### config.mk
export PLATFORM = asap7
export DESIGN_NAME = mul8_seq
export DESIGN_NICKNAME = d
export VERILOG_FILES = /design/src/rtl/mul8_seq.sv
export SDC_FILE = /design/constraint.sdc
export NUM_CORES = 1
export LEC_CHECK = 0
export BUFFER_PORTS_ARGS = -buffer_cell BUFx2_ASAP7_75t_R
export CAP_MARGIN = 5
export CORE_ASPECT_RATIO = 0.5
export CORE_MARGIN = 1
export CORE_UTILIZATION = 40
export CORNER = BC
export CTS_CLUSTER_DIAMETER = 30
export CTS_CLUSTER_SIZE = 16
export DETAILED_ROUTE_END_ITERATION = 16
export GPL_ROUTABILITY_DRIVEN = 0
export SLEW_MARGIN = 0
export SYNTH_ARGS = -nofsm -noshare
export SYNTH_HDL_FRONTEND = slang
export SYNTH_SLANG_ARGS = --single-unit
### constraint.sdc
# times in ps, capacitances in fF
create_clock -name clk -period 410 [get_ports clk]
set_input_delay 41 -clock clk [delete_from_list [all_inputs] [get_ports clk]]
set_output_delay 41 -clock clk [all_outputs]
set_load 2 [all_outputs]
### src/rtl/mul8_seq.sv
// Sequential 8x8 multiplier: unsigned shift-add or signed radix-2 Booth,
// one step per cycle through a shared 8-bit adder/subtractor.

module addsub (
  input  logic [7:0] a,
  input  logic [7:0] b,
  input  logic       sub,
  output logic [7:0] sum,
  output logic       cf,
  output logic       ovf
);
  logic [7:0] b_eff;
  logic [8:0] res;

  always_comb begin
    b_eff = sub ? ~b : b;
    res   = {1'b0, a} + {1'b0, b_eff} + {8'b0, sub};
    sum   = res[7:0];
    cf    = res[8];
    ovf   = (a[7] == b_eff[7]) && (res[7] != a[7]);
  end
endmodule

// state  | meaning
// IDLE   | waiting for start, operands latched on accept
// RUN    | one add/shift step per cycle, 8 steps
// DONE   | product registered, done pulses on the following cycle
module mul8_seq (
  input  logic        clk,
  input  logic        rst,
  input  logic        start,
  input  logic        sgn,
  input  logic [7:0]  a,
  input  logic [7:0]  b,
  output logic        busy,
  output logic        done,
  output logic [15:0] product,
  output logic        zf,
  output logic        sf
);
  typedef enum logic [1:0] {S_IDLE, S_RUN, S_DONE} state_t;

  state_t      state_q, state_d;
  logic [7:0]  a_q, q_q, m_q;
  logic        q1_q, mode_q;
  logic [2:0]  cnt_q;
  logic [15:0] product_q;
  logic        zf_q, sf_q, done_q;

  logic       as_sub, as_cf, as_ovf;
  logic [7:0] as_sum;
  logic [7:0] s;
  logic       n;

  addsub u_addsub (
    .a   (a_q),
    .b   (m_q),
    .sub (as_sub),
    .sum (as_sum),
    .cf  (as_cf),
    .ovf (as_ovf)
  );

  always_ff @(posedge clk) begin
    if (rst) state_q <= S_IDLE;
    else     state_q <= state_d;
  end

  always_comb begin
    state_d = state_q;
    case (state_q)
      S_IDLE:  if (start) state_d = S_RUN;
      S_RUN:   if (cnt_q == 3'd7) state_d = S_DONE;
      S_DONE:  state_d = S_IDLE;
      default: state_d = S_IDLE;
    endcase
  end

  always_comb begin
    busy = (state_q == S_RUN);
  end

  // Subtract only for the Booth 10 pair; kept apart from the sum consumer
  // so the adder feedback is not a combinational loop within one block.
  always_comb begin
    as_sub = mode_q && (q_q[0] == 1'b1) && (q1_q == 1'b0);
  end

  always_comb begin
    s = a_q;
    n = 1'b0;
    if (!mode_q) begin
      if (q_q[0]) begin
        s = as_sum;
        n = as_cf;
      end
    end else begin
      case ({q_q[0], q1_q})
        2'b01, 2'b10: begin
          s = as_sum;
          n = as_sum[7] ^ as_ovf;
        end
        default: n = a_q[7];
      endcase
    end
  end

  always_ff @(posedge clk) begin
    if (rst) begin
      a_q       <= '0;
      q_q       <= '0;
      m_q       <= '0;
      q1_q      <= 1'b0;
      mode_q    <= 1'b0;
      cnt_q     <= '0;
      product_q <= '0;
      zf_q      <= 1'b1;
      sf_q      <= 1'b0;
      done_q    <= 1'b0;
    end else begin
      done_q <= (state_q == S_DONE);
      case (state_q)
        S_IDLE: begin
          if (start) begin
            a_q    <= '0;
            q_q    <= b;
            m_q    <= a;
            q1_q   <= 1'b0;
            mode_q <= sgn;
            cnt_q  <= '0;
          end
        end
        S_RUN: begin
          a_q   <= {n, s[7:1]};
          q_q   <= {s[0], q_q[7:1]};
          q1_q  <= q_q[0];
          cnt_q <= cnt_q + 3'd1;
        end
        S_DONE: begin
          product_q <= {a_q, q_q};
          zf_q      <= ({a_q, q_q} == 16'h0000);
          sf_q      <= a_q[7];
        end
        default: ;
      endcase
    end
  end

  assign done    = done_q;
  assign product = product_q;
  assign zf      = zf_q;
  assign sf      = sf_q;
endmodule
* Word level (Yosys, flattened, before mapping)
Cells that the tools add are included.
** Word-level totals
- Word-level logic and storage cells :: 57
- Register bits after elaboration :: 50
- Output and inout bits :: 20
- Input bits :: 20
** Cells by class
- Add/sub/neg operators :: 3
- Equal/unequal tests :: 10
- Muxes and demuxes :: 18
- Bitwise gates (word level) :: 3
- Reduce and logical (&&, ||, !) cells :: 11
** Operators with widths (count)
- $mux 8 :: 6
- $pmux 8 s2 :: 2
- $logic_not 16->1 :: 1
- $add 8x8->9 :: 1
- $add 9x1->9 :: 1
- $not 8->8 :: 1
- $pmux 3 s2 :: 1
- $reduce_and 2->1 :: 3
- $eq 2x1->1 const B :: 2
- $eq 2x2->1 const B :: 2
- $mux 1 :: 4
- $mux 2 :: 2
- $pmux 2 s2 :: 1
- $add 3x1->3 const B :: 1
- $eq 3x3->1 const B :: 1
- $logic_and 1x1->1 :: 3
- $mux 3 :: 1
- $ne 3x2->1 const B :: 1
- $reduce_and 3->1 :: 1
- $logic_not 2->1 :: 1
- $ne 2x1->1 const B :: 1
- $ne 2x2->1 const B :: 1
- $pmux 1 s2 :: 1
- $reduce_bool 2->1 :: 1
- other kinds (5) :: 5

* Logic depth before layout (Yosys ltp)
Gate-level depths: netlist of the first run.
- Word-level depth :: 11
- Mapped depth :: 14
- Gate-level depth less buffers :: 12

* Cells and area by module
From an unflattened synthesis of the first run, not the netlist that was laid out.
** Second synthesis, totals
- Cell total of the unflattened synthesis :: 364
- Area total of the unflattened synthesis :: 44.148 sq um
** By module, submodules not included
- mul8_seq :: seq. area each 14.288 sq um, cells an instance 259, area an instance 32.776 sq um, instances 1
- addsub :: seq. area each 0.000 sq um, cells an instance 105, area an instance 11.372 sq um, instances 1

* Least setup slack after synthesis of the first run
OpenSTA, ideal clock, no wires.
- Path kind :: reg-to-reg
- From :: register q_q[0]
- To :: register a_q[6]
- Data required time :: 394.6 ps
- Period minus slack after synthesis :: 303.5 ps
- Data arrival time :: 288.1 ps
- Path buffers :: 1
- Setup time :: 15.4 ps
- Stages on the path, launching flop included :: 12
- Path slack :: 106.5 ps
- Path through :: DFFHQNx1 BUFx3 OR3x1 OR3x1 OA211x2 OA22x2 AND2x2 AO221x1 NAND2x1 FAx1 NAND2x1 AO32x1
** On the way
- Cells in the longest elaborated chain, start to end :: 8
- Elaborated cells between the ends (all ways) :: 12
- Those cells by class :: add/sub (2); eq/ne (2); mux (5); reduce/logical (3)
** Ends and longest elaborated chain
- start, declared :: RTL line 44 : logic [7:0] a_q, q_q, m_q;
- start signal, assigned :: RTL line 135 : q_q <= {s[0], q_q[7:1]};
- $logic_and 1x1->1 (2 in series) :: RTL line 86 : as_sub = mode_q && (q_q[0] == 1'b1) && (q1_q == 1'b0);
- $mux 8 :: RTL line 16 : b_eff = sub ? ~b : b;
- $add 8x8->9 :: RTL line 17 : res = {1'b0, a} + {1'b0, b_eff} + {8'b0, sub};
- $add 9x1->9 :: RTL line 17
- $mux 8 (on tied branches) :: RTL line 93, 98
- $mux 8 * :: RTL line 92 : if (!mode_q) begin
- $pmux 8 s2 * :: RTL line 122 : case (state_q)
- end signal, assigned :: RTL line 134 : a_q <= {n, s[7:1]};
- end, declared :: RTL line 44
Mark *: on every way between the ends. The rest lies on a longest branch, timed or not.
A chain may end at the register's enable or synchronous reset.

* Worst setup path in the final report of the first run
Same ends and word-level chain as after synthesis.

==> impl_results.md, run 1 <==
* M2 wire length at 392 um
* Ant diodes at 0
* Die height at 9.28 um
* Max Clock Freq at 2920 MHz
* Post-DR wirelength/cell at 2.15 um
* H-tree depth at 2
* Clock Latency Late Sink at 44 ps
* Worst reg2reg path depth at 11
* Vias per cell at 7.43
* Total GRT Usage at 0.0703
* Syn Nets at 355
* TNS Setup at 0 ps
* Asr flop ratio synth at 0
* CP cell instances: NOR2x1 -> AO32x1 -> OA22x2 -> OR4x1 -> OA22x2 -> AND2x2 -> AO221x1 -> NAND2x1 -> FAx1 -> NAND2x1 -> AO32x1
* CP max stage delay at 75 ps
* Detailed Routing Iterations Pass 1 at 4
* P per Cell Area at 8560 nW/um^2
* Uppermost layer routed: M5
* CP Buf/Inv Count at 0
* Tmin final at 343 ps
* Crit path kind: register to register
* Iter 0 DRT Violations at 61
* DR WL M3 at 381 um
* Nets@finish at 377
* Yosys warns at 1
* Peak supply drop at 1730 uV
* RSZ-0062 raised after global routing: no
* Reg2reg setup slack at 67 ps
* Die width at 16.6 um
* Setup crit end: a_q[6]
* Critical path startpoint: q_q[0]
* Routed wire length at 877 um
* CTS Buffer Depth at 2
* Post-synthesis compound-gate area fraction at 0.292
* Gate Count Post-Synth at 333
* FF-to-FF End: a_q[6]
* Synthesized area per cell at 0.127 um^2
* Final Max Tran Viols at 0
* Total of max-cap violations at 0
* Grt ovf at 0
* Cell row count at 26
* Min-delay worst type: primary input to register
* Reg power frac at 0.516
* Psw at 119 uW
* Post-cts sizing count at 0
* IO buf count at 39
* Synth Cell Area at 42.4 um^2
* CP max FO at 13
* Global-route wire length before repair at 1.39 mm
* CTS Hold Bufs at 0
* Core Footprint at 102 um^2
* Worst setup SP type: register
* Synth Flop Type: DFFHQNx1
* Final Hold Fails at 0
* Xor and xnor area share after synthesis at 0.0719
* Pleak at 29.3 nW
* Main combinational cell family by area after synthesis: compound AO/OA/AOI/OAI gates
* Die area at 154 um^2
* Area share of fa/ha/maj cells after synthesis at 0.0158
* Cell count along the critical path at 11
* Crit share post-route at 0.836
* Post-DRT Antenna Nets at 0
* Vias in the first global route at 2728
* RR Startpoint: q_q[0]
* Placed Cells at 400
* DP HPWL at 652 um
* Largest net degree at the start of global routing at 32
* Crit path DAT at 380 ps
* Max_slew headroom at 0.576
* Hold_ws at 14.3 ps
* Synth unique cells at 39
* Clock skew at 2.83 ps
* Via count at 3030
* Pint at 271 uW
* CTS root buf: BUFx4
* Post CTS Setup Buffer Count at 0
* Crit path max-delay family: compound AO/OA/AOI/OAI gates
* Initial core utilization at 0.415
* Worst slew pin tran at 136 ps
* Worst Setup End Kind: register
* Clock Pin Slew Worst Setup and Hold Paths at 22 ps
* Combinational Power Share at 0.226
* CP max stage cell: DFFHQNx1
* Clock share of power at 0.257
* Simple-Gate Fraction of Synth Area at 0.187
* IO Count at 40
* Status: complete, no violations
* Post-route insts no fill at 408
* #FFs+latches synth at 49
* Post-synthesis sequential area ratio at 0.337
* Worst EP required at 447 ps
* Area delta synth->final at 7.68%
* Num CTS Buffers at 5
* FILL cells at 522
* Sink Count at 49
* DRC at 0
* Share of cells above drive strength 1 at 0.382
* Setup violations, final at 0
* WL M4 at 81 um
* CTS tree: done
* Sw Ratio at 0.305
## per-stage QoR
step / total power [mW] / cell area (um^2) / worst slack [ps] / util
6_report: 0.390 / 45.6 / 67.2 / 0.447
5_1_grt: 0.401 / 45.6 / 55.3 / 0.447
3_5_place_dp: 0.297 / 44.8 / 68.6 / 0.440
3_3_place_gp: 0.296 / 44.8 / 71.4 / 0.440
4_1_cts: 0.391 / 45.6 / 69.8 / 0.447
2_1_floorplan: 0.288 / 42.4 / 107 / -
## per-layer routing
metal,GRT usage,up-vias
M7,0,-
M6,0,0
M5,0.0179,0
M4,0.0219,28
M3,0.126,164
M2,0.176,1639
M1,-,1199
## Yosys cell counts, types with 7 or more instances
cell,n,area [um^2]
INVx1,47,2.06
XNOR2x2,17,2.73
NOR2x1,11,0.962
OA211x2,32,3.73
AND2x2,11,0.962
AO32x1,7,0.816
DFFHQNx1,49,14.3
OR3x1,18,1.57
NAND2x1,27,2.36
AO21x1,22,1.92
OA21x2,9,0.919
BUFx2,20,1.46
AND3x1,8,0.700
## placed cells by master, fill, tap and decap left out, types with 2 or more instances in the layout
master,count
AND2x2,11
AND3x1,8
AND5x1,3
AO21x1,22
AO221x1,4
AO22x1,2
AO32x1,7
AOI211x1,4
AOI21x1,4
AOI221x1,2
BUFx2,40
BUFx4,5
DFFHQNx1,49
FAx1,2
INVx1,47
MAJx2,2
NAND2x1,27
NOR2x1,11
OA211x2,32
OA21x2,9
OA222x2,3
OA22x2,3
OA31x2,2
OAI21x1,2
OR2x2,2
OR3x1,18
OR4x1,4
XNOR2x2,17
XOR2x2,2
## worst min path at each step
| stage | start | end | slack [ps] | cells past startpoint |
|---|---|---|---|---|
| 2_1_floorplan | q_q[1] | q_q[1] | 44 | 1 |
| 5_1_grt | a[1] | m_q[1] | 12 | 2 |
| 3_3_place_gp | q_q[6] | q_q[5] | 47 | 1 |
| 4_1_cts | a[1] | m_q[1] | 13 | 2 |
| 6_report | a[1] | m_q[1] | 14 | 2 |
| 3_5_place_dp | q_q[1] | q_q[1] | 48 | 1 |
## layout make-up
type                    instances  area, um^2  share of cell area
well taps                      52        1.52              0.0332
flip-flops and latches         49        14.3               0.313
clock buffers                   6       0.583              0.0128
repair buffers                 40        2.93              0.0643
clock inverters                 2       0.175             0.00384
multi-input cells             211        24.0               0.526
inverters                      48        2.11              0.0464
## logic make-up (layout without fill, tap and decap cells)
kind of cell,Yosys count,after routing
AOI/OAI and AO/OA,101,101
and+or+nand+nor,87,87
buffers and inverters,73,96
DFF,49,49
xor gates and xnor gates,19,19
adders and majority gates,4,4
## power by group through the flow
stage / clock network (mW) / registers, mW / logic [mW]
after floorplan: 0 / 0.203 / 0.0847
after global placement: 0 / 0.209 / 0.0877
after detailed placement: 0 / 0.209 / 0.0881
after CTS: 0.102 / 0.202 / 0.0882
after global routing: 0.107 / 0.202 / 0.0919
final: 0.100 / 0.202 / 0.0884
## registers in the layout, summed over array words and instances, names as in the netlist
name / cells
cnt_q: 3
mode_q: 1
q1_q: 1
done: 1
a_q: 8
m_q: 8
product: 16
state_q: 2
q_q: 8
zf: 1
Power figures use the tool's default switching activity.
==> run 2: changes to the inputs <==
Clock period 410 ps to 340 ps, I/O delays scaled along.
==> impl_results.md, run 2 (synthesis gave the netlist of run 1 again) <==
* Status: complete, no violations
* IO Count at 40
* Reg power frac at 0.513
* H-tree depth at 2
* Clock Latency Late Sink at 44 ps
* Commonest non-fill, non-tap cells in the layout: 49 x DFFHQNx1, 47 x INVx1, 40 x BUFx2
* CTS root buf: BUFx4
* Psw at 142 uW
* Pint at 328 uW
* DR WL M3 at 368 um
* Max Clock Freq at 3170 MHz
* Global-route wire length before repair at 1.40 mm
* Commonest non-fill, non-tap cell in the layout: DFFHQNx1
* CP cell instances: OR2x6 -> OA211x2 -> OA22x2 -> OR4x1 -> OA22x2 -> AND2x2 -> AO221x1 -> NAND2x1 -> FAx1 -> NAND2x1 -> AO32x1
* Crit share post-route at 0.928
* RR Startpoint: mode_q
* Ant diodes at 0
* Largest net degree at the start of global routing at 32
* Die width at 16.6 um
* Nets@finish at 381
* DP HPWL at 656 um
* Max_slew headroom at 0.592
* HP Start: a[7]
* Routed wire length at 869 um
* Final Hold Fails at 0
* RSZ-0062 raised after global routing: no
* Clock share of power at 0.254
* DRC at 0
* CP Buf/Inv Count at 0
* Die height at 9.28 um
* Crit path max-delay family: compound AO/OA/AOI/OAI gates
* Cell count along the critical path at 11
* Post-DR wirelength/cell at 2.11 um
* Setup violations, final at 0
* Total GRT Usage at 0.0704
* Combinational Power Share at 0.233
* Sw Ratio at 0.302
* Post-cts sizing count at 0
* FF-to-FF End: a_q[6]
* Num CTS Buffers at 5
* Vias per cell at 7.46
* Iter 0 DRT Violations at 73
* Total of max-cap violations at 0
* Grt ovf at 0
* Die area at 154 um^2
* Cell row count at 26
* Min-delay worst type: primary input to register
* Max reg flops at 16
* Initial core utilization at 0.415
* Share of cells above drive strength 1 at 0.389
* Critical path startpoint: mode_q
* Worst setup SP type: register
* Post-DP Area at 45.2 um^2
* CP max stage delay at 59 ps
* M2 wire length at 391 um
* Vias in the first global route at 2783
* Worst Setup End Kind: register
* CTS tree: done
* Via count at 3074
* Detailed Routing Iterations Pass 1 at 4
* Worst reg2reg path depth at 11
* CTS Buffer Depth at 2
* Reg2reg setup slack at 24 ps
* Final Max Tran Viols at 0
* Clock skew at 2.45 ps
* P per Cell Area at 10200 nW/um^2
* Crit path DAT at 354 ps
* Clock Pin Slew Worst Setup and Hold Paths at 21 ps
* Post-DRT Antenna Nets at 0
* CP max FO at 8
* Sink Count at 49
* Area delta synth->final at 8.50%
* Crit path kind: register to register
* Post CTS Setup Buffer Count at 0
* CP max stage cell: DFFHQNx1
* Tmin final at 316 ps
* Worst EP required at 378 ps
* Pleak at 29.8 nW
* CTS Hold Bufs at 0
* TNS Setup at 0 ps
* Core Footprint at 102 um^2
* Setup crit end: a_q[6]
* IO buf count at 39
* Final instance area at 46.0 um^2
* Worst slew pin tran at 131 ps
* WL M4 at 85 um
* Peak supply drop at 2300 uV
[run 2: changes by cell type in the layout (fill, tap and decap cells not counted)]
| cell | delta |
|---|---|
| BUFx3 | +4 |
[run 2: worst min-delay path by stage]
stage	end	cells past startpoint
2_1_floorplan	q_q[1]	1
4_1_cts	m_q[7]	2
5_1_grt	m_q[6]	2
6_report	m_q[7]	2
3_3_place_gp	q_q[5]	1
3_5_place_dp	q_q[5]	1
[run 2: routing by layer]
metal	GRT usage	vias up	part of all wire
M1	-	1207	-
M2	0.177	1670	0.45
M3	0.125	174	0.42
M4	0.0214	23	0.098
M5	0.0193	0	0.028
M6	0	0	0
M7	0	-	0
[run 2: worst register-to-register path: stages, from the launching register on]
cell,delay [ps]
DFFHQNx1,59
OR2x6,28
OA211x2,23
OA22x2,22
OR4x1,30
OA22x2,28
AND2x2,18
AO221x1,23
NAND2x1,14
FAx1,35
NAND2x1,14
AO32x1,18
[run 2: area by class of cell]
type	instances	area, um^2
Tap cell	52	1.52
Clock buffer	6	0.583
Sequential cell	49	14.3
Clock inverter	2	0.175
Multi-Input combinational cell	211	24.0
Timing Repair Buffer	44	3.28
Fill cell	530	56.0
Inverter	48	2.11
[run 2: power by group through the flow]
stage | Clock (mW) | Sequential [mW] | Combinational (mW)
finish | 0.119 | 0.241 | 0.110
global route | 0.127 | 0.242 | 0.114
CTS | 0.122 | 0.241 | 0.110
detailed placement | 0 | 0.250 | 0.110
global placement | 0 | 0.249 | 0.109
floorplan | 0 | 0.245 | 0.102
[run 2: per-stage QoR]
stage               total power, mW  utilization  std cells  setup slack, ps  hold WS [ps]
floorplan                     0.347            -        333             36.5          44.2
global placement              0.359        0.443        404             24.0          47.5
detailed placement            0.359        0.443        404             22.4          48.1
CTS                           0.473        0.451        412             25.9          6.64
global route                  0.483        0.451        412             15.7          5.84
finish                        0.470        0.451        412             24.5          7.39
